--- config.mk ---
export PLATFORM = asap7
export DESIGN_NAME = dff_pipe
export DESIGN_NICKNAME = d
export VERILOG_FILES = /design/src/rtl/dff_pipe.sv
export SDC_FILE = /design/constraint.sdc
export NUM_CORES = 1
export LEC_CHECK = 0
export BUFFER_PORTS_ARGS = -buffer_cell BUFx4_ASAP7_75t_R
export CORE_MARGIN = 1
export CORE_UTILIZATION = 45
export CORNER = BC
export DETAILED_ROUTE_END_ITERATION = 8
export GPL_TIMING_DRIVEN = 1
export MAX_ROUTING_LAYER = M5
export PLACE_DENSITY = 0.72
export SYNTH_ARGS = -nofsm -noshare
export SYNTH_HDL_FRONTEND = slang
export SYNTH_SLANG_ARGS = --single-unit
--- constraint.sdc ---
# times in ps, capacitances in fF
create_clock -name clk -period 250 [get_ports clk]
set_input_delay 50 -clock clk [delete_from_list [all_inputs] [get_ports clk]]
set_output_delay 50 -clock clk [all_outputs]
set_load 2 [all_outputs]
--- src/rtl/dff_pipe.sv ---
// -----------------------------------------------------------------------------
// dff_pipe
//   A WIDTH-bit, DEPTH-stage stallable delay line. Each stage has a valid flag.
//   There is a synchronous flush of the flags, and a registered count of how
//   many stages currently hold valid data.
//
//   Priority at each rising edge: rst_sync > clr > en > hold.
//   Data always shifts when en=1, clr or not. Only the valid flags are flushed.
//   Consumers must qualify taps with valid_taps.
//
// Ports
//   clk         rising-edge clock
//   rst_sync    synchronous active-high reset (data <- RESET_VAL, flags <- 0)
//   en          advance enable; 0 = every stage holds
//   clr         synchronous flush of all valid flags (and occupancy)
//   d, d_valid  input word and its qualifier, entering stage 0
//   q, q_valid  last stage (DEPTH-1) data and flag
//   taps        all stage data, stage i at [i*WIDTH +: WIDTH]
//   valid_taps  bit i = valid flag of stage i
//   occupancy   number of set valid flags, kept as a register
// -----------------------------------------------------------------------------
module dff_pipe #(
  parameter int               WIDTH     = 8,
  parameter int               DEPTH     = 4,
  parameter logic [WIDTH-1:0] RESET_VAL = '0
) (
  input  logic                       clk,
  input  logic                       rst_sync,
  input  logic                       en,
  input  logic                       clr,
  input  logic [WIDTH-1:0]           d,
  input  logic                       d_valid,
  output logic [WIDTH-1:0]           q,
  output logic                       q_valid,
  output logic [WIDTH*DEPTH-1:0]     taps,
  output logic [DEPTH-1:0]           valid_taps,
  output logic [$clog2(DEPTH+1)-1:0] occupancy
);

  localparam int OCC_W = $clog2(DEPTH+1);

  logic [DEPTH-1:0][WIDTH-1:0] r_data;
  logic [DEPTH-1:0]            r_vld;
  logic [OCC_W-1:0]            r_occ;

  // Next-state values for a plain advance. They are only used when en=1.
  logic [DEPTH-1:0][WIDTH-1:0] w_data_sh;
  logic [DEPTH-1:0]            w_vld_sh;
  logic [OCC_W-1:0]            w_occ_adv;

  assign w_data_sh[0] = d;
  assign w_vld_sh[0]  = d_valid;

  genvar gi;
  generate
    for (gi = 1; gi < DEPTH; gi++) begin : g_shift
      assign w_data_sh[gi] = r_data[gi-1];
      assign w_vld_sh[gi]  = r_vld[gi-1];
    end
  endgenerate

  // Entry and exit in the same cycle cancel out. The count cannot leave
  // 0..DEPTH because it is tied one-to-one to the flags.
  assign w_occ_adv = r_occ + OCC_W'(d_valid) - OCC_W'(r_vld[DEPTH-1]);

  always_ff @(posedge clk) begin
    if (rst_sync) begin
      r_data <= {DEPTH{RESET_VAL}};
      r_vld  <= '0;
      r_occ  <= '0;
    end else begin
      // Data ignores clr. It only follows en.
      if (en) r_data <= w_data_sh;

      if (clr) begin
        r_vld <= '0;
        r_occ <= '0;
      end else if (en) begin
        r_vld <= w_vld_sh;
        r_occ <= w_occ_adv;
      end
    end
  end

  assign q          = r_data[DEPTH-1];
  assign q_valid    = r_vld[DEPTH-1];
  assign taps       = r_data;
  assign valid_taps = r_vld;
  assign occupancy  = r_occ;

endmodule

==> flow_summary.yaml, run 1 <==
sta:
  slew_violations: 0
  max_freq_mhz: 5710
  finalHoldViolations: 0
  fin_setup_tns_ps: 0
  fin_crit_sh: 0.700
  worst_slew_pin_slew_ps: 125
  setup_viol: 0
  fin_crit_ps: 175
  timing.hold.ws_ps: 38.3
  max_slew_margin: 0.611
  finalClockSkew_ps: 4.12
  grt_setup_unrepaired: "false"
status:
  status: "finished clean"
synthesis:
  syn_area_per_cell_um2: 0.123
  synth-seq-area-share: 0.459
  synthTopCellsByArea: "DFFHQNx1 (46%), OA211x2 (18%), NAND2x1 (13%)"
  syn-num-nets: 215
  synth_cell_types: 19
  synthTopCellsByCount: "INVx1 (48), DFFHQNx1 (39), OA211x2 (38), NAND2x1 (36), BUFx2 (13)"
  synth_cells: 202
  yosys_most_used_dff: "DFFHQNx1"
  synth_top_area_cell: "DFFHQNx1"
  synth_area_um2: 24.8
  yosysWarnings: 1
  ys_ff_latch: 39
  synth_top_area_frac: 0.459
  post-synth-top-count-cell: "INVx1"
  synthArstFlopShare: 0
drt:
  wl_um: 434
  wl_m2_um: 177
  drtAntennaViolNets: 0
  top_layer: "M5"
  vias_per_cell: 5.74
  route.m3.wl_um: 188
  wl_m4_um: 35
  first_iter_violations: 45
  wl_per_cell_um: 1.43
  num_vias: 1745
  drcViolationCount: 0
  drt_pass1_iterations: 2
global_routing:
  grt.overflow.total: 0
  grt_pass1_vias: 1625
  grt_pass1_wl_um: 696
  grt_usage: 0.0793
  grt_max_degree: 62
layout:
  layout.nets: 262
  instances_no_fill: 304
  area_growth_pct: 29.0
  utilization: 0.597
  final_area_um2: 32.0
  diodes: 0
  drive_above_1_share: 0.468
clocking:
  htreeDepth: 2
  numCtsBuffers: 5
  ctsHoldBuffers: 0
  ctsResizeCount: 0
  cts_tree: "done"
  cts_sinks: 39
  clock_latency_ps: 40
  cts_setup_buffers: 0
  cts-root-buf: "BUFx2"
  clockBufferDepth: 2
  clk_pin_slew_ps: 25
floorplanning:
  core_area_um2: 53.5
  die_w_um: 9.42
  rows: 27
  die-area_um2: 88.8
  fp.dieH_um: 9.42
  ios: 61
  initial_core_util: 0.463
placement:
  dpl.cell_count: 296
  gp_congestion: 0.515
  dp_hpwl_um: 315
  port_buffers: 60
  placed_cell_area_um2: 30.9
power_and_ir_drop:
  seq_power_share: 0.468
  p_leak_nw: 20.1
  clkPwrFrac: 0.350
  power_density_mw_per_mm2: 17200
  pwr-share-comb: 0.182
  ir_drop_mv: 5.68
  p_int_mw: 0.416
  p_sw_mw: 0.134
  p_sw_frac: 0.244
critical_path:
  critPathCaptureType: "primary output"
  cp-start-kind: "flop"
  cpMaxStageDelayCell: "DFFHQNx1"
  cp_cell_sequence: "INVx2 > BUFx4"
  critPathMaxStageDelay_ps: 51
  critPathArrivalTime_ps: 125
  required_ps: 200
  worstSetupPathType: "reg2out"
  rrSetupSlack_ps: 116
  crit_path_max_fanout: 5
job:
  max-cap-violations: 0
min_path:
  hold_path_class: "in2reg"
## per-stage QoR
stage               power, mW  setup WS, ps
floorplan               0.331           117
global route            0.564          69.1
global placement        0.367          66.6
detailed placement      0.367          65.3
finish                  0.551          74.9
CTS                     0.553          73.6
## power groups by stage
stage | sequential, mW | combinational (mW) | clock (mW)
after floorplan | 0.266 | 0.0654 | 0
after global placement | 0.267 | 0.100 | 0
after detailed placement | 0.267 | 0.101 | 0
after CTS | 0.258 | 0.101 | 0.194
after global routing | 0.259 | 0.105 | 0.200
final | 0.258 | 0.100 | 0.193
## final timing paths
path / to / cells after the start / from
setup / recovery: valid_taps[3] / 2 / valid_taps[3]
hold / removal: occupancy[0] / 3 / clr
hold reg to reg: q[1] / 2 / q[1]
setup reg to reg: occupancy[2] / 4 / occupancy[0]
## worst max-delay path, delay by kind of cell (launching register included)
family                 cells  cell delay, ps
buffers and inverters      2              36
DFF                        1              51
## sequential cells by signal (all words and copies together), names as in the netlist
signal      count
occupancy       3
q               8
taps           24
valid_taps      4
## per-layer routing
layer  vias to the layer above  global-route usage
M3                          98               0.106
M5                           0              0.0380
M7                           -                   -
M2                         891               0.134
M6                           0                   -
M4                          38              0.0242
M1                         718                   -
## final cells by class
type,count,area (um^2)
fill,305,21.6
sequential,39,11.4
multi-input combinational,91,9.36
timing repair buffer,61,6.27
inverter,51,2.29
tap,54,1.57
clock buffer,8,1.11
## cells in the final DEF, fill, tap and decap left out, types with 2 or more instances in the layout
cell type | netlist | final
AND2x2 | 2 | 2
AND3x1 | 3 | 3
AND4x1 | 2 | 2
AO21x2 | 2 | 2
BUFx2 | 13 | 6
BUFx4 | 0 | 60
DFFHQNx1 | 39 | 39
INVx1 | 48 | 48
INVx2 | 2 | 2
NAND2x1 | 36 | 36
OA211x2 | 38 | 38
OAI21x1 | 2 | 2
OR3x1 | 2 | 2
## kinds of logic (layout without fill, tap and decap cells)
family / after synthesis / in the layout / synth area share
xor gates and xnor gates: 1 / 1 / 0.00647
and+or+nand+nor: 46 / 46 / 0.166
DFF: 39 / 39 / 0.459
buffers and inverters: 72 / 120 / 0.164
AOI/OAI and AO/OA: 44 / 44 / 0.205
(Power assumes the default switching activity.)
==> inputs of run 2 (changes only) <==
Clock period 250 ps to 185 ps, I/O delays scaled along.
==> flow_summary.yaml, run 2 (same netlist as run 1, synthesis figures left out) <==
status:
  status: "finished clean"
sta:
  fin_crit_ps: 165
  finalClockSkew_ps: 3.27
  worst_slack_ps: 19.5
  fin_crit_sh: 0.895
  max_freq_mhz: 6040
  slew_violations: 0
  grt_setup_unrepaired: "false"
  setup_viol: 0
  max_slew_margin: 0.808
  finalHoldViolations: 0
  worst_slew_pin_slew_ps: 61.5
  fin_setup_tns_ps: 0
clocking:
  clock_latency_ps: 40
  htreeDepth: 2
  numCtsBuffers: 5
  cts-root-buf: "BUFx2"
  cts_tree: "done"
  clk_pin_slew_ps: 27
  clockBufferDepth: 2
  ctsHoldBuffers: 0
  cts_sinks: 39
  ctsResizeCount: 0
  cts_setup_buffers: 0
drt:
  vias_per_cell: 5.65
  first_iter_violations: 31
  wl_per_cell_um: 1.39
  drt_pass1_iterations: 4
  drcViolationCount: 0
  drtAntennaViolNets: 0
  num_vias: 1740
  wl_um: 427
global_routing:
  grt_usage: 0.0814
  grt.overflow.total: 0
  grt_pass1_vias: 1709
  grt_pass1_wl_um: 707
  grt_max_degree: 33
layout:
  layout.nets: 266
  mostFrequentLayoutCell: "BUFx4"
  final_cell_mix: "BUFx4 (60), INVx1 (48), DFFHQNx1 (39), OA211x2 (38), NAND2x1 (36)"
  utilization: 0.599
  instances_no_fill: 308
  area_growth_pct: 29.3
  largest_reg_flops: 24
  diodes: 0
  drive_above_1_share: 0.476
critical_path:
  cpMaxStageDelayCell: "DFFHQNx1"
  reg2reg_from: "occupancy[0]"
  worstRegToRegCells: 4
  critPathMaxStageDelay_ps: 52
  crit_path_max_fanout: 5
  startpoint: "valid_taps[3]"
  critPathCaptureType: "primary output"
  critPathArrivalTime_ps: 128
  crit_end: "valid_taps[3]"
  cp-start-kind: "flop"
  required_ps: 148
  cp_cell_sequence: "INVx2 > BUFx4"
  rrSetupSlack_ps: 50
  worstSetupPathType: "reg2out"
  reg2reg_to: "occupancy[2]"
power_and_ir_drop:
  ir_drop_mv: 4.41
  p_sw_frac: 0.276
  p_int_mw: 0.494
  p_sw_mw: 0.188
  pwr-share-comb: 0.201
  clkPwrFrac: 0.288
  seq_power_share: 0.512
  p_leak_nw: 20.1
  power_density_mw_per_mm2: 21300
min_path:
  hold_path_class: "in2reg"
  whs_path_depth: 3
floorplanning:
  rows: 27
  fp.dieH_um: 9.42
  core_area_um2: 53.5
  die-area_um2: 88.8
  die_w_um: 9.42
  ios: 61
  initial_core_util: 0.463
placement:
  dpl.cell_count: 300
  pre_cts_ws_ps: 34.0
  dp_hpwl_um: 332
  port_buffers: 60
  gp_congestion: 0.538
job:
  max-cap-violations: 0
[run 2: changes by cell type in the layout (fill, tap and decap cells not counted)]
cell | previous run | this run
BUFx6f | 1 | 2
INVx3 | 1 | 2
BUFx3 | 0 | 3
BUFx24 | 1 | 0
BUFx2 | 6 | 5
INVx5 | 0 | 1
[run 2: power groups by stage]
stage / logic (mW) / clock network, mW / registers (mW)
finish: 0.137 / 0.196 / 0.349
detailed placement: 0.138 / 0 / 0.360
global placement: 0.137 / 0 / 0.360
floorplan: 0.0884 / 0 / 0.359
global route: 0.144 / 0.207 / 0.350
CTS: 0.138 / 0.198 / 0.349
[run 2: layout make-up]
type | instances | area (um^2)
clock inverters | 2 | 0.175
fillers | 284 | 21.5
inverters | 51 | 2.29
repair buffers | 65 | 6.68
well taps | 54 | 1.57
flip-flops and latches | 39 | 11.4
multi-input cells | 91 | 9.36
clock buffers | 6 | 0.598
[run 2: worst min path at each step]
stage | from | to
global route | clr | occupancy[0]
global placement | q[0] | q[0]
CTS | clr | occupancy[0]
finish | clr | occupancy[0]
detailed placement | q[0] | q[0]
floorplan | clr | occupancy[0]
[run 2: per-stage QoR]
| stage | power, mW | cell area [um^2] | hold WS (ps) |
|---|---|---|---|
| 2_1_floorplan | 0.448 | 24.8 | 45.8 |
| 3_3_place_gp | 0.498 | 31.3 | 53.0 |
| 4_1_cts | 0.685 | 32.0 | 21.9 |
| 5_1_grt | 0.701 | 32.0 | 21.2 |
| 3_5_place_dp | 0.498 | 31.3 | 53.3 |
| 6_report | 0.681 | 32.0 | 22.6 |
[run 2: critical path, delay by kind of cell (launching register included)]
family | cells | cell delay (ps)
buffers and inverters | 2 | 37
DFF | 1 | 52
[run 2: metal layers]
layer  track usage  vias to the layer above  wire (um)
M7               -                        -          0
M6               -                        0          0
M5          0.0341                        0         28
M4          0.0265                       39         35
M3           0.111                       95        188
M2           0.137                      880        176
M1               -                      726          -
==> inputs of run 3 (changes only) <==
Settings changed: GPL_TIMING_DRIVEN 1 to 0, MAX_ROUTING_LAYER M5 to default.
==> flow_summary.yaml, run 3 (same netlist as run 1, synthesis figures left out) <==
drt:
  num_vias: 1860
  drcViolationCount: 0
  wl_m2_um: 194
  wl_per_cell_um: 1.44
  drtAntennaViolNets: 0
  wl_m4_um: 40
  route.m3.wl_um: 209
  drt_pass1_iterations: 3
  first_iter_violations: 23
  wl_um: 466
  vias_per_cell: 5.76
floorplanning:
  fp.dieH_um: 9.42
  ios: 61
  die-area_um2: 88.8
  initial_core_util: 0.463
  die_w_um: 9.42
  core_area_um2: 53.5
  rows: 27
layout:
  area_growth_pct: 33.8
  mostFrequentLayoutCell: "BUFx4"
  drive_above_1_share: 0.506
  largest_reg_flops: 24
  layout.nets: 281
  final_cell_mix: "BUFx4 (59), INVx1 (48), DFFHQNx1 (39), OA211x2 (38), NAND2x1 (36)"
  diodes: 0
clocking:
  clk_pin_slew_ps: 28
  cts-root-buf: "BUFx2"
  clockBufferDepth: 2
  ctsResizeCount: 0
  cts_tree: "done"
  htreeDepth: 2
  cts_sinks: 39
  cts_setup_buffers: 0
  numCtsBuffers: 5
  ctsHoldBuffers: 0
  clock_latency_ps: 39
status:
  status: "finished clean"
placement:
  dp_hpwl_um: 362
  port_buffers: 59
  gp_congestion: 0.505
power_and_ir_drop:
  clkPwrFrac: 0.285
  total_power_mw: 0.691
  ir_drop_mv: 5.32
  p_leak_nw: 20.9
  pwr-share-comb: 0.210
  p_int_mw: 0.507
  p_sw_mw: 0.184
  seq_power_share: 0.505
  p_sw_frac: 0.266
  power_density_mw_per_mm2: 20800
critical_path:
  critPathArrivalTime_ps: 140
  worstSetupPathType: "reg2out"
  critPathCaptureType: "primary output"
  worstRegToRegCells: 4
  required_ps: 148
  crit_path_max_fanout: 5
  cp-start-kind: "flop"
min_path:
  whs_path_depth: 3
  hold_path_class: "in2reg"
global_routing:
  grt_usage: 0.0669
  grt_pass1_vias: 1696
  grt_pass1_wl_um: 748
  grt_max_degree: 13
  grt.overflow.total: 0
sta:
  slew_violations: 0
  grt_setup_unrepaired: "false"
  fin_crit_ps: 177
  finalClockSkew_ps: 3.51
  max_slew_margin: 0.866
  worst_slew_pin_slew_ps: 42.9
  setup_viol: 0
  fin_setup_tns_ps: 0
  fin_crit_sh: 0.955
  max_freq_mhz: 5660
  finalHoldViolations: 0
job:
  max-cap-violations: 0
-- run 3: cell count changes in the layout (fill, tap and decap cells not counted) --
cell	change
BUFx4f	+1
BUFx4	-1
INVx5	-1
BUFx2	+13
BUFx3	+3
-- run 3: path summary, 6_finish.rpt --
path / start / to / slack (ps)
worst max-delay path: valid_taps[3] / valid_taps[3] / 8
worst min-delay path: clr / occupancy[0] / 24
worst max register to register: valid_taps[3] / occupancy[2] / 51
worst min register to register: taps[20] / q[4] / 54
-- run 3: power groups by stage --
stage / clock, mW / combinational (mW) / sequential (mW)
2_1_floorplan: 0 / 0.0884 / 0.359
3_3_place_gp: 0 / 0.145 / 0.361
3_5_place_dp: 0 / 0.146 / 0.361
4_1_cts: 0.198 / 0.146 / 0.349
5_1_grt: 0.208 / 0.151 / 0.350
6_report: 0.197 / 0.145 / 0.349
-- run 3: cell type report --
type / count / area [um^2]
tap: 54 / 1.57
clock inverter: 1 / 0.0729
timing repair buffer: 59 / 6.02
inverter: 51 / 2.29
buffer: 21 / 1.76
sequential: 39 / 11.4
fill: 305 / 20.4
multi-input combinational: 91 / 9.36
clock buffer: 7 / 0.714
-- run 3: routing by layer --
layer  global-route usage  vias to the layer above  part of all wire
M3                  0.120                       94              0.45
M5                 0.0287                        0             0.047
M1                      -                      756                 -
M7                      0                        -                 0
M4                 0.0340                       38             0.086
M6                      0                        0                 0
M2                  0.146                      972              0.42
-- run 3: worst max-delay path, stage by stage (launching register included) --
cell	delay, ps
DFFHQNx1	53
INVx2	13
BUFx2	16
BUFx4	18
-- run 3: stage by stage --
step / utilization / instances / hold WS [ps] / worst slack, ps / cell area (um^2)
after floorplan: - / 202 / 45.8 / 52.3 / 24.8
after CTS: 0.620 / 323 / 22.8 / 8.17 / 33.2
final: 0.620 / 323 / 24.2 / 8.25 / 33.2
after detailed placement: 0.605 / 315 / 53.3 / 43.6 / 32.4
after global placement: 0.605 / 315 / 53.0 / 42.9 / 32.4
after global routing: 0.620 / 323 / 22.8 / 1.42 / 33.2
